[config.mk]
export PLATFORM = ihp-sg13g2
export DESIGN_NAME = usb_cmd_parser_flat
export DESIGN_NICKNAME = d
export VERILOG_FILES = /design/src/rtl/usb_cmd_parser_if.sv /design/src/rtl/usb_cmd_parser.sv /design/src/flat_wrapper.sv
export SDC_FILE = /design/constraint.sdc
export NUM_CORES = 1
export LEC_CHECK = 0
export ABC_AREA = 1
export BUFFER_PORTS_ARGS = -buffer_cell sg13g2_buf_2
export CORE_MARGIN = 22
export CORE_UTILIZATION = 50
export DETAILED_ROUTE_END_ITERATION = 7
export PLACE_DENSITY = 0.7
export SETUP_SLACK_MARGIN = 0.2
export SKIP_CTS_REPAIR_TIMING = 1
export SLEW_MARGIN = 30
export SYNTH_ARGS = -nofsm -noshare
export SYNTH_HDL_FRONTEND = slang
export SYNTH_SLANG_ARGS = --single-unit
[constraint.sdc]
create_clock -name CLOCK_50 -period 2.5 [get_ports CLOCK_50]
set_input_delay 0.25 -clock CLOCK_50 [delete_from_list [all_inputs] [get_ports CLOCK_50]]
set_output_delay 0.25 -clock CLOCK_50 [all_outputs]
set_load 0.005 [all_outputs]
[src/rtl/usb_cmd_parser_if.sv]
// usb_cmd_parser_if: received-byte input and register-write output bundle of the command parser
interface usb_cmd_parser_if;
  logic       byte_received;
  logic [7:0] read_data;
  logic       wr_valid;
  logic [7:0] wr_addr;
  logic [7:0] wr_data;
  logic       pkt_done;
  logic       pkt_error;
  logic [7:0] err_count;
  logic       busy;
  modport master (
    output byte_received, read_data,
    input  wr_valid, wr_addr, wr_data, pkt_done, pkt_error, err_count, busy
  );
  modport slave (
    input  byte_received, read_data,
    output wr_valid, wr_addr, wr_data, pkt_done, pkt_error, err_count, busy
  );
endinterface

[src/rtl/usb_cmd_parser.sv]
// usb_cmd_parser: frames SYNC/ADDR/LEN/payload/CHK packets and replays payload as register writes
module usb_cmd_parser #(
  parameter int         MAX_LEN        = 8,
  parameter logic [7:0] SYNC_BYTE      = 8'hA5,
  parameter int         TIMEOUT_CYCLES = 5000000
) (
  input logic             CLOCK_50,
  input logic             reset,
  usb_cmd_parser_if.slave bus
);
  localparam int TW = $clog2(TIMEOUT_CYCLES + 1);
  localparam int IW = $clog2(MAX_LEN + 1);
  localparam int AW = $clog2(MAX_LEN);
  typedef enum logic [2:0] {IDLE, GET_ADDR, GET_LEN, GET_DATA, GET_CHK, EMIT} state_t;
  state_t state, state_d;
  logic byte_prev, ev, tout, last, err, done_d, done_z, err_z;
  logic [7:0] b, addr, chk, err_count;
  logic [IW-1:0] len, idx;
  logic [TW-1:0] tcnt;
  logic [7:0] mem [2**AW];
  assign b = bus.read_data;
  assign ev = bus.byte_received & ~byte_prev;
  assign last = idx == len - IW'(1);
  // a byte arriving on the expiry cycle wins over the timeout
  assign tout = state inside {GET_ADDR, GET_LEN, GET_DATA, GET_CHK} && !ev && tcnt == TW'(TIMEOUT_CYCLES - 1);
  always_comb begin
    state_d = state;
    err = 1'b0;
    done_d = 1'b0;
    if (tout) begin
      state_d = IDLE;
      err = 1'b1;
    end else case (state)
      IDLE:     state_d = (ev && b == SYNC_BYTE) ? GET_ADDR : IDLE;
      GET_ADDR: state_d = ev ? GET_LEN : GET_ADDR;
      GET_LEN: if (ev) begin
        err = b > 8'(MAX_LEN);
        state_d = err ? IDLE : (b == 8'd0 ? GET_CHK : GET_DATA);
      end
      GET_DATA: state_d = (ev && idx + IW'(1) == len) ? GET_CHK : GET_DATA;
      GET_CHK: if (ev) begin
        err = b != chk;
        done_d = !err && len == '0;
        state_d = (err || done_d) ? IDLE : EMIT;
      end
      EMIT: begin
        err = ev;
        state_d = last ? IDLE : EMIT;
      end
      default: state_d = IDLE;
    endcase
  end
  always_ff @(posedge CLOCK_50 or posedge reset)
    if (reset) state <= IDLE;
    else state <= state_d;
  always_ff @(posedge CLOCK_50 or posedge reset)
    if (reset) begin
      byte_prev <= 1'b1;
      addr <= '0;
      chk <= '0;
      len <= '0;
      idx <= '0;
      tcnt <= '0;
      err_z <= 1'b0;
      done_z <= 1'b0;
      err_count <= '0;
    end else begin
      byte_prev <= bus.byte_received;
      err_z <= err;
      done_z <= done_d;
      if (err) err_count <= err_count + 8'(err_count != 8'hFF);
      tcnt <= (ev || state == IDLE) ? '0 : (state == EMIT ? tcnt : tcnt + TW'(1));
      case (state)
        IDLE: if (ev && b == SYNC_BYTE) chk <= '0;
        GET_ADDR: if (ev) begin
          addr <= b;
          chk <= b;
        end
        GET_LEN: if (ev && b <= 8'(MAX_LEN)) begin
          len <= b[IW-1:0];
          chk <= chk ^ b;
          idx <= '0;
        end
        GET_DATA: if (ev) begin
          chk <= chk ^ b;
          idx <= idx + IW'(1);
        end
        GET_CHK: if (ev) idx <= '0;
        EMIT: idx <= idx + IW'(1);
        default: ;
      endcase
    end
  always_ff @(posedge CLOCK_50)
    if (state == GET_DATA && ev) mem[idx[AW-1:0]] <= b;
  assign bus.wr_valid = state == EMIT;
  assign bus.wr_addr = bus.wr_valid ? addr + 8'(idx) : '0;
  assign bus.wr_data = bus.wr_valid ? mem[idx[AW-1:0]] : '0;
  assign bus.pkt_done = (bus.wr_valid && last) || done_z;
  assign bus.pkt_error = err_z;
  assign bus.err_count = err_count;
  assign bus.busy = state != IDLE;
endmodule

[src/flat_wrapper.sv]
// flat-port wrapper written by rule: the top's interface ports become plain ports
module usb_cmd_parser_flat 
#(
  parameter int         MAX_LEN        = 8,
  parameter logic [7:0] SYNC_BYTE      = 8'hA5,
  parameter int         TIMEOUT_CYCLES = 5000000
)
  (CLOCK_50, reset, bus_byte_received, bus_read_data, bus_wr_valid, bus_wr_addr, bus_wr_data, bus_pkt_done, bus_pkt_error, bus_err_count, bus_busy);
  usb_cmd_parser_if bus_i ();
  input logic CLOCK_50;
  input logic reset;
  input wire logic [$bits(bus_i.byte_received)-1:0] bus_byte_received;
  input wire logic [$bits(bus_i.read_data)-1:0] bus_read_data;
  output wire logic [$bits(bus_i.wr_valid)-1:0] bus_wr_valid;
  output wire logic [$bits(bus_i.wr_addr)-1:0] bus_wr_addr;
  output wire logic [$bits(bus_i.wr_data)-1:0] bus_wr_data;
  output wire logic [$bits(bus_i.pkt_done)-1:0] bus_pkt_done;
  output wire logic [$bits(bus_i.pkt_error)-1:0] bus_pkt_error;
  output wire logic [$bits(bus_i.err_count)-1:0] bus_err_count;
  output wire logic [$bits(bus_i.busy)-1:0] bus_busy;
  assign bus_i.byte_received = bus_byte_received;
  assign bus_i.read_data = bus_read_data;
  assign bus_wr_valid = bus_i.wr_valid;
  assign bus_wr_addr = bus_i.wr_addr;
  assign bus_wr_data = bus_i.wr_data;
  assign bus_pkt_done = bus_i.pkt_done;
  assign bus_pkt_error = bus_i.pkt_error;
  assign bus_err_count = bus_i.err_count;
  assign bus_busy = bus_i.busy;
  usb_cmd_parser #(.MAX_LEN(MAX_LEN), .SYNC_BYTE(SYNC_BYTE), .TIMEOUT_CYCLES(TIMEOUT_CYCLES)) u_core (.CLOCK_50(CLOCK_50), .reset(reset), .bus(bus_i));
endmodule
-- Word-level counts from Yosys, hierarchy flattened
Memories as Yosys holds them, arrays and structs flattened.
Index checks and enable logic that the tools add are counted.
- memory bits (writable): 64
- input port bits: 11
- flip-flop bits (word level): 61
- memories: 1
- output and inout bits: 28
- reductions and logical operators: 25
- equal/unequal tests: 19
- muxes and demuxes: 33
- bitwise operators: 3
- magnitude comparators: 2
- add/subtract/negate cells: 5
- memory list (memory ; words ; width ; rd ports ; clocked after memory_dff ; write ports ; line ; source):
    u_core.mem ; 8 ; 8 ; 1 ; 0 ; 1 ; usb_cmd_parser.sv:20 ; logic [7:0] mem [2**AW];
- operator list (cell ; count):
    $mux W8 ; 6
    $mux W23 ; 2
    $pmux W8 S4 ; 1
    $mux W3 ; 8
    $add A23 B1 Y23 const B ; 1
    $eq A23 B23 Y1 const B ; 1
    $pmux W3 S6 ; 1
    $pmux W4 S4 ; 1
    $mux W4 ; 3
    $reduce_bool A4 Y1 ; 3
    $ne A2 B1 Y1 const B ; 5
    $mux W1 ; 9
    $add A8 B1 Y8 ; 1
    $add A8 B4 Y8 ; 1
    $eq A4 B4 Y1 ; 2
    $eq A8 B8 Y1 const B ; 1
    $gt A8 B4 Y1 const B ; 1
    $le A8 B4 Y1 const B ; 1
    $logic_and A1 B1 Y1 ; 8
    $logic_not A8 Y1 ; 1
    $ne A8 B8 Y1 ; 1
    $ne A8 B8 Y1 const B ; 1
    $xor A8 B8 Y8 ; 1
    $eq A3 B2 Y1 const B ; 2
    other kinds (18) ; 25

-- Depth between registers and ports, before layout
Gate-level depths: netlist of the first run.
- depth after elaboration: 8
- mapped depth: 13
- mapped depth without buffers: 13

-- Worst setup path before layout of the first run
No wires, ideal clock.
- kind: register to output
- start point: reg u_core.idx[0]
- end point: out bus_wr_addr[7]
- slack: 1156 ps
- required time: 2250 ps
- cell stages (with the launch flop): 13
- arrival time: 1094 ps
- path through: dfrbpq_1 > buf_2 > nand2_1 > o21ai_1 > nand2_1 > nand2_1 > nand2_1 > nand2_1 > nand2_1 > nor2b_1 > and2_1 > nor2_1 > nor2_1
- longest elaborated chain between the ends: 2
- ends and longest elaborated chain (what ; line ; source):
    start, declared ; usb_cmd_parser.sv:18 ; logic [IW-1:0] len, idx;
    start signal, assigned ; usb_cmd_parser.sv:86 ; idx <= idx + IW'(1);
    start signal, assigned ; usb_cmd_parser.sv:89 ; EMIT: idx <= idx + IW'(1);
    $add A8 B4 Y8 ; usb_cmd_parser.sv:96 ; assign bus.wr_addr = bus.wr_valid ? addr + 8'(idx) : '0;
    $mux W8 ; usb_cmd_parser.sv:96 ;
    end, declared ; flat_wrapper.sv:15 ; output wire logic [$bits(bus_i.wr_addr)-1:0] bus_wr_addr;
Every way passes these cells.

-- Final worst setup path of the first run
- start point: reg u_core.idx[0]
- end point: out bus_wr_data[5]
- longest elaborated chain between the ends: 2
- ends and longest elaborated chain (what ; line ; source):
    $mem_v2 Z8 W8 ; n/a ;
    $mux W8 ; usb_cmd_parser.sv:97 ; assign bus.wr_data = bus.wr_valid ? mem[idx[AW-1:0]] : '0;
    end, declared ; flat_wrapper.sv:16 ; output wire logic [$bits(bus_i.wr_data)-1:0] bus_wr_data;
Every way passes these cells.

==> flow_summary.ini, run 1 <==
[run_status]
status = finished, violations left
violations = fanout limit

[pwr]
p_sw_uw = 1020
ir_worst_vdd_v = 0.00945
power_frac_seq_pct = 49.8
swShare_pct = 17.3
leakagePower_uw = 0.596
p_per_area_mw_per_mm2 = 425
p_comb_share_pct = 5.7
p_int_uw = 4890
clock_power_share_pct = 44.5

[critical_path]
critPathArrivalTime_ns = 1.87
required_ns = 2.25
path_buf_inv = 5
critPathTopFamily = buffers and inverters
cpMaxStageDelayCell = dfrbpq_1
critPathLaunchType = flip-flop
cp-end-kind = output pin
crit_chain = buf_1, inv_1, nor2_1, buf_1, buf_1, a22oi_1, a221oi_1, buf_2
cpPeakStageDelay_ns = 0.25
crit_path_frequent_cell = buf_1
worstSetupPathType = reg -> out
path_max_fanout = 8

[routing]
dr.pass1.iters = 4
wl_per_cell_um = 23.7
first_iter_violations = 344
via_per_inst = 6.05
drtAntennaViolNets = 0
vias = 5553
drc = 0
wl_um = 21800

[timing]
setup_viol = 0
hold_violations = 0
post-route-period-util_pct = 84.7
rsz0062_at_grt = no
tns_ns = 0
slew_violations = 0
drv_fanout = 1
relSlewSlack_pct = 85.7
worst_pin_slew_ns = 0.358
fin_ws_ns = 0.383
fin_crit_ns = 2.12
skew_ns = 0.00477
fmaxAchievable_mhz = 472

[final_layout]
final_net_count = 928
fin_util_pct = 62.6
layout-drive-gt1-share_pct = 12.0
diodes = 0
area_growth_pct = 21.6
fin_area_mm2 = 0.0139

[placed_design]
place.gp.congestion = 0.515
port-buffer-count = 38
placed_area_mm2 = 0.0124
hpwlAfterDp_um = 16500
pre_cts_ws_ns = 0.776

[clock_tree]
clk_path_buf_depth = 3
cts.sinks = 125
cts_made_buffers = 49
cts_tree = done
cts_max_level = 5
clock_latency_ns = 0.37
clk_pin_slew_ns = 0.02
clock-root-buffer = buf_8

[grt]
track_usage_pct = 7.73
grt_overflow = 0
grt_antenna_before_repair = 0
grt_pass1_wl_um = 34800
grt_max_degree = 17
grt_pass1_vias = 5518

[logic_synthesis]
synth.top_cell.area_share_pct = 53.5
ys_seq_area_share_pct = 53.5
ys_seq_elements = 125
synth_cells = 737
synthDistinctLibCells = 31
syn-cell-area_mm2 = 0.0114
synth.area.top_cells = dfrbpq_1 54%, nand2_1 9.8%, o21ai_1 7.9%, nor2_1 4.3%, inv_1 2.9%
yosysTopAreaCell = dfrbpq_1
yosys_warnings = 1
avgSynthCellArea_um2 = 15.5

[floorplanning]
die_area_mm2 = 0.0381
initial_core_util_pct = 51.5
core-area_mm2 = 0.0222
die_h_um = 195
ioPinCount = 39
die_w_um = 195
row_count = 39
num_tap_cells = 0

[job]
cap_violations = 0

[worst_hold_path]
hold_path_class = in -> reg
[power groups by stage]
stage / combinational, uW / sequential, uW / clock (uW)
CTS: 329 / 2950 / 2650
detailed placement: 323 / 2970 / 0
finish: 335 / 2950 / 2630
global placement: 314 / 2960 / 0
global route: 374 / 2960 / 2750
floorplan: 241 / 2950 / 0
[cell type report]
cell class                      instances  area (um2)
Clock buffer                           49        1500
Clock inverter                          3        16.3
Fill cell                            1156        8310
Inverter                               63         350
Multi-Input combinational cell        518        4670
Sequential cell                       125        6120
Tie cell                               64         464
Timing Repair Buffer                   96         775
[flip-flops by register name, summed over array words and instances, names as in the netlist]
signal	count
u_core.addr	8
u_core.bus.err_count	8
u_core.bus.pkt_error	1
u_core.byte_prev	1
u_core.chk	8
u_core.done_z	1
u_core.idx	4
u_core.len	4
u_core.mem	64
u_core.state	3
u_core.tcnt	23
[synthesized netlist by cell type]
cell type,number
mux2_1,1
inv_2,1
buf_4,8
a21oi_1,20
dfrbpq_1,125
a22oi_1,17
or2_1,1
xor2_1,11
inv_1,61
o21ai_1,100
nor2_2,3
and2_1,4
nor2_1,67
nand3b_1,3
tiehi,1
nor4_1,2
inv_4,1
nor3_1,25
nor2b_2,1
nand4_1,8
nand2b_1,4
xnor2_1,11
a21o_1,3
buf_2,3
nand2_1,154
nand3_1,26
buf_1,19
a221oi_1,21
nor2b_1,19
nand2_2,13
nor3_2,4
[path summary, 6_finish.rpt]
| path | startpoint | end | slack (ns) | cells past startpoint |
|---|---|---|---|---|
| hold / removal | bus_read_data[1] | u_core.chk[1] | 0.13 | 3 |
| min in group asynchronous | reset | u_core.tcnt[2] | 0.21 | 2 |
| hold reg to reg | u_core.mem[3][1] | u_core.mem[3][1] | 0.29 | 2 |
| setup / recovery | u_core.idx[0] | bus_wr_data[5] | 0.38 | 8 |
| max in group asynchronous | reset | u_core.chk[0] | 1.70 | 4 |
| setup reg to reg | u_core.idx[0] | u_core.state[2] | 0.84 | 11 |
[stage by stage]
| step | std cells | hold slack [ns] | total power (uW) |
|---|---|---|---|
| finish | 918 | 0.133 | 5910 |
| global route | 918 | 0.132 | 6080 |
| CTS | 917 | -0.00459 | 5930 |
| detailed placement | 865 | 0.283 | 3290 |
| global placement | 865 | 0.280 | 3280 |
| floorplan | 800 | 0.266 | 3190 |
[tightest hold or removal path: stages]
cell and delay (ns):
buf_2 0.07, a22oi_1 0.07, o21ai_1 0.06
[kinds of logic (layout without fill, tap and decap cells)]
kind of cell | count (synthesis) | in the layout | share of synthesized area, %
and+or+nand+nor | 334 | 334 | 23.8
AOI/OAI and AO/OA | 161 | 161 | 14.1
DFF | 125 | 125 | 53.5
buffers and inverters | 93 | 211 | 5.52
xor gates and xnor gates | 22 | 22 | 2.79
other | 1 | 64 | 0.0635
muxes | 1 | 1 | 0.159
[placed cells by master, fill, tap and decap left out, types with 8 or more instances in the layout]
master and count:
nand2_1 154, nand2_2 13, nand3_1 26, buf_8 33, a22oi_1 17, nor2b_1 19, buf_16 16, o21ai_1 100
buf_2 38, nand4_1 8, buf_1 57, tiehi 64, a21oi_1 20, nor3_1 25, a221oi_1 21, xor2_1 11
xnor2_1 11, inv_1 64, nor2_1 67, dfrbpq_1 125
[routing by layer]
metal,vias up,global-route usage [%],wire length (um)
Metal5,-,0,0
Metal4,2,0.0116,581
Metal3,122,12.4,9630
Metal2,2561,19.3,11600
Metal1,2868,-,-
Power figures use the tool's default switching activity.
==> run 2: changes to the inputs <==
==> constraint.sdc (replaced) <==
create_clock -name CLOCK_50 -period 2 [get_ports CLOCK_50]
set_input_delay 0.2 -clock CLOCK_50 [delete_from_list [all_inputs] [get_ports CLOCK_50]]
set_output_delay 0.2 -clock CLOCK_50 [all_outputs]
set_load 0.005 [all_outputs]
==> run 2 against run 1 <==
Net effect: the run still ends with fanout limit unresolved; global-route usage up 0.051 points; hold slack lost 0.056 ns; sequential power increased by 25%; flip-flop and latch count unchanged; clock-buffer cell count stayed put; final area is 2.9% higher; critical endpoint is now u_core.idx[3].
==> flow_summary.ini, run 2 (synthesized netlist as in run 1, its figures left out) <==
[final_layout]
layout-drive-gt1-share_pct = 13.9
area_growth_pct = 25.2
nFillCells = 1133
fin_cells = 958
largest_reg_flops = 64
final_cell_mix = 148 x nand2_1, 122 x dfrbpq_1, 100 x o21ai_1
diodes = 0
final_net_count = 968
final_common_cell = nand2_1

[timing]
skew_ns = 0.00862
fmaxAchievable_mhz = 563
slew_violations = 0
hold_violations = 0
fin_crit_ns = 1.78
drv_fanout = 1
rsz0062_at_grt = yes
setup_viol = 0
worst_pin_slew_ns = 0.291
tns_ns = 0
relSlewSlack_pct = 88.4
post-route-period-util_pct = 88.9

[clock_tree]
cts_made_buffers = 49
cts_tree = done
clk_pin_slew_ns = 0.03
clk_path_buf_depth = 3
clock-root-buffer = buf_8
cts.sinks = 125
cts_max_level = 5
clock_latency_ns = 0.37

[grt]
grt_pass1_vias = 5622
track_usage_pct = 7.78
grt_overflow = 0
grt_antenna_before_repair = 0
grt_max_degree = 17
grt_pass1_wl_um = 35200

[routing]
wl_um = 22700
first_iter_violations = 356
drtAntennaViolNets = 0
vias = 5754
dr.pass1.iters = 4
wl_per_cell_um = 23.7
via_per_inst = 6.01
drc = 0

[worst_hold_path]
hold_path_class = in -> reg

[run_status]
violations = fanout limit
status = finished, violations left

[placed_design]
port-buffer-count = 38
dp.cells = 868
hpwlAfterDp_um = 16300
place.gp.congestion = 0.510

[floorplanning]
die_w_um = 195
num_tap_cells = 0
initial_core_util_pct = 51.5
die_h_um = 195
row_count = 39
ioPinCount = 39
core-area_mm2 = 0.0222
die_area_mm2 = 0.0381

[pwr]
leakagePower_uw = 0.580
ir_worst_vdd_v = 0.0160
p_per_area_mw_per_mm2 = 527
power_uw = 7540

[critical_path]
required_ns = 2.25
critPathArrivalTime_ns = 2.02
critPathLaunchType = flip-flop
r2r_slack_ns = 0.22
cp-end-kind = flip-flop
worstSetupPathType = reg -> reg
path_max_fanout = 7

[job]
cap_violations = 0
run 2: worst paths after layout:
kind,start,end,cells past startpoint
max,u_core.idx[1],u_core.idx[3],18
min,bus_read_data[1],u_core.chk[1],3
max reg2reg,u_core.idx[1],u_core.idx[3],18
min reg2reg,u_core.mem[5][3],u_core.mem[5][3],2
max in group asynchronous,reset,u_core.chk[5],4
min in group asynchronous,reset,u_core.bus.err_count[7],2
run 2: cell type report:
cell class	count	area, um2	share of cell area (%)
inverters	63	352	2.46
flip-flops and latches	125	6130	42.8
clock buffers	49	1500	10.5
clock inverters	3	16.3	0.114
multi-input cells	518	4710	32.9
tie cells	64	464	3.25
repair buffers	136	1140	7.95
run 2: worst max-delay path, stage by stage (launching register included):
cell	delay [ns]
dfrbpq_1	0.19
buf_4	0.13
nand2_2	0.10
nor2_2	0.09
xnor2_1	0.13
buf_1	0.11
buf_1	0.07
buf_1	0.06
buf_1	0.06
buf_1	0.06
buf_1	0.07
buf_1	0.08
buf_1	0.07
buf_1	0.07
buf_1	0.08
buf_1	0.07
buf_1	0.07
buf_1	0.07
o21ai_1	0.07
run 2: power breakdown:
group	switching, uW	internal (uW)
clock	959	2370
combinational	313	210
sequential	78.0	3610
total	1350	6190
run 2: layer usage:
layer	routed length [um]	vias up	global-route usage, %
Metal5	0	-	0
Metal4	845	0	0.151
Metal3	9860	172	12.2
Metal2	12000	2632	19.6
Metal1	-	2950	-
run 2: per-stage QoR:
step / util [%] / setup WS (ns) / cell area [um2] / hold WS, ns
2_1_floorplan: - / 0.522 / 11900 / 0.251
5_1_grt: 64.4 / 0.0949 / 14300 / 0.0608
3_5_place_dp: 55.8 / 0.355 / 12400 / 0.279
6_report: 64.4 / 0.222 / 14300 / 0.0773
4_1_cts: 62.6 / -0.0367 / 13900 / -0.0662
3_3_place_gp: 55.8 / 0.391 / 12400 / 0.276
==> run 3: changes to the inputs <==
--- a/config.mk
+++ b/config.mk
@@ -7,10 +7,12 @@
 export LEC_CHECK = 0
 export ABC_AREA = 1
 export BUFFER_PORTS_ARGS = -buffer_cell sg13g2_buf_2
+export CELL_PAD_IN_SITES_DETAIL_PLACEMENT = 1
+export CELL_PAD_IN_SITES_GLOBAL_PLACEMENT = 1
 export CORE_MARGIN = 22
-export CORE_UTILIZATION = 50
+export CORE_UTILIZATION = 48
 export DETAILED_ROUTE_END_ITERATION = 7
-export PLACE_DENSITY = 0.7
+export PLACE_DENSITY_LB_ADDON = 0.1
 export SETUP_SLACK_MARGIN = 0.2
 export SKIP_CTS_REPAIR_TIMING = 1
 export SLEW_MARGIN = 30
==> run 3 against run 2 <==
Net effect: flip-flop and latch count did not move; final cell count is 1.9% lower; die area up 3.2%; largest power group unchanged; register-to-register slack improved by 0.17 ns; critical path depth decreased by 6; clock power is essentially flat; sequential share of layout area up 0.28 points; the run still ends with fanout limit unresolved; fmax increased by 1.8%.
==> flow_summary.ini, run 3 (synthesized netlist as in run 1, its figures left out) <==
[clock_tree]
clock-root-buffer = buf_8
cts.sinks = 125
clk_pin_slew_ns = 0.02
clock_latency_ns = 0.37
cts_made_buffers = 49
clk_path_buf_depth = 3
cts_max_level = 5
cts_tree = done

[routing]
wl_per_cell_um = 26.8
via_per_inst = 6.07
wl_um = 25200
drtAntennaViolNets = 0
dr.pass1.iters = 4
vias = 5710
first_iter_violations = 270
drc = 0

[critical_path]
crit_chain = nand2_2, o21ai_1, nand2_1, nand2_2, nand2_2, nand2_1, nand2_2, nor2b_2, and2_1, nor2_1, nor2_1, buf_2
crit_path_frequent_cell = nand2_2
critPathArrivalTime_ns = 1.55
critPathLaunchType = flip-flop
cpPeakStageDelay_ns = 0.22
worstSetupPathType = reg -> out
reg2reg_depth = 11
cpMaxStageDelayCell = dfrbpq_2
cp-end-kind = output pin
path_max_fanout = 5
required_ns = 1.80

[final_layout]
layout-drive-gt1-share_pct = 15.0
final_net_count = 950
area_growth_pct = 24.3
final_cell_mix = 149 x nand2_1, 122 x dfrbpq_1, 100 x o21ai_1
largest_reg_flops = 64
fin_area_mm2 = 0.0142
fin_util_pct = 61.0
final_common_cell = nand2_1
diodes = 0
nFillCells = 1556

[grt]
top_usage_layer = Metal2
grt_overflow = 0
grt_antenna_before_repair = 0
grt_pass1_vias = 5970
track_usage_pct = 8.58
globalRoutemetal3Util_pct = 12.8
metal2_usage_pct = 22.7
grt_max_degree = 17
grt_use_metal4_pct = 0.0227
grt_pass1_wl_um = 39400

[timing]
hold_violations = 0
hold_ws_ns = 0.0914
setup_viol = 0
skew_ns = 0.00472
fin_crit_ns = 1.75
worst_pin_slew_ns = 0.303
rsz0062_at_grt = yes
tns_ns = 0
relSlewSlack_pct = 87.9
post-route-period-util_pct = 87.3
slew_violations = 0
fmaxAchievable_mhz = 573
drv_fanout = 1

[worst_hold_path]
hold_path_class = in -> reg
holdPathStages = 3

[pwr]
ir_worst_vdd_v = 0.0123
leakagePower_uw = 0.555
power_uw = 7540
p_per_area_mw_per_mm2 = 530

[run_status]
status = finished, violations left
violations = fanout limit

[floorplanning]
core-area_mm2 = 0.0233
ioPinCount = 39
initial_core_util_pct = 49.1
die_area_mm2 = 0.0393
row_count = 40
die_w_um = 198
num_tap_cells = 0
die_h_um = 198

[placed_design]
port-buffer-count = 38
hpwlAfterDp_um = 18400
place.gp.congestion = 0.499
placed_area_mm2 = 0.0124

[job]
cap_violations = 0
## run 3: area by class of cell
class	instances	area [um2]	share of cell area, %
clock buffers	49	1500	10.6
clock inverters	3	16.3	0.115
inverters	63	359	2.53
multi-input cells	518	4720	33.2
flip-flops and latches	125	6130	43.1
tie cells	64	464	3.27
repair buffers	118	1020	7.18
## run 3: stage by stage
stage	worst slack (ns)	std cells
after detailed placement	0.387	869
after CTS	-0.0277	921
after floorplan	0.522	800
final	0.254	940
after global routing	0.137	940
after global placement	0.388	869
## run 3: worst max-delay path, delay by kind of cell, from the launching register on
kind | cells | cell delay, ns
AOI/OAI and AO/OA | 1 | 0.15
and+or+nand+nor | 10 | 0.74
DFF | 1 | 0.22
buffers and inverters | 1 | 0.09
## run 3: final timing paths
kind                                        from                to  slack, ns
min in group asynchronous                  reset   u_core.state[1]       0.18
max in group asynchronous                  reset    u_core.addr[7]       1.29
worst max-delay path               u_core.idx[0]    bus_wr_addr[7]       0.25
worst min register to register  u_core.mem[7][1]  u_core.mem[7][1]       0.29
worst min-delay path            bus_read_data[6]     u_core.chk[6]       0.09
worst max register to register   u_core.state[1]  u_core.mem[0][4]       0.39
## run 3: where the power goes
group / internal (uW) / total, uW / switching, uW
clock: 2370 / 3320 / 953
sequential: 3610 / 3690 / 78.9
combinational: 197 / 524 / 327
## run 3: layer usage
| layer | share of wire (%) | routed length (um) |
|---|---|---|
| Metal2 | 56 | 14200 |
| Metal3 | 41 | 10300 |
| Metal4 | 2.7 | 681 |
| Metal5 | 0 | 0 |
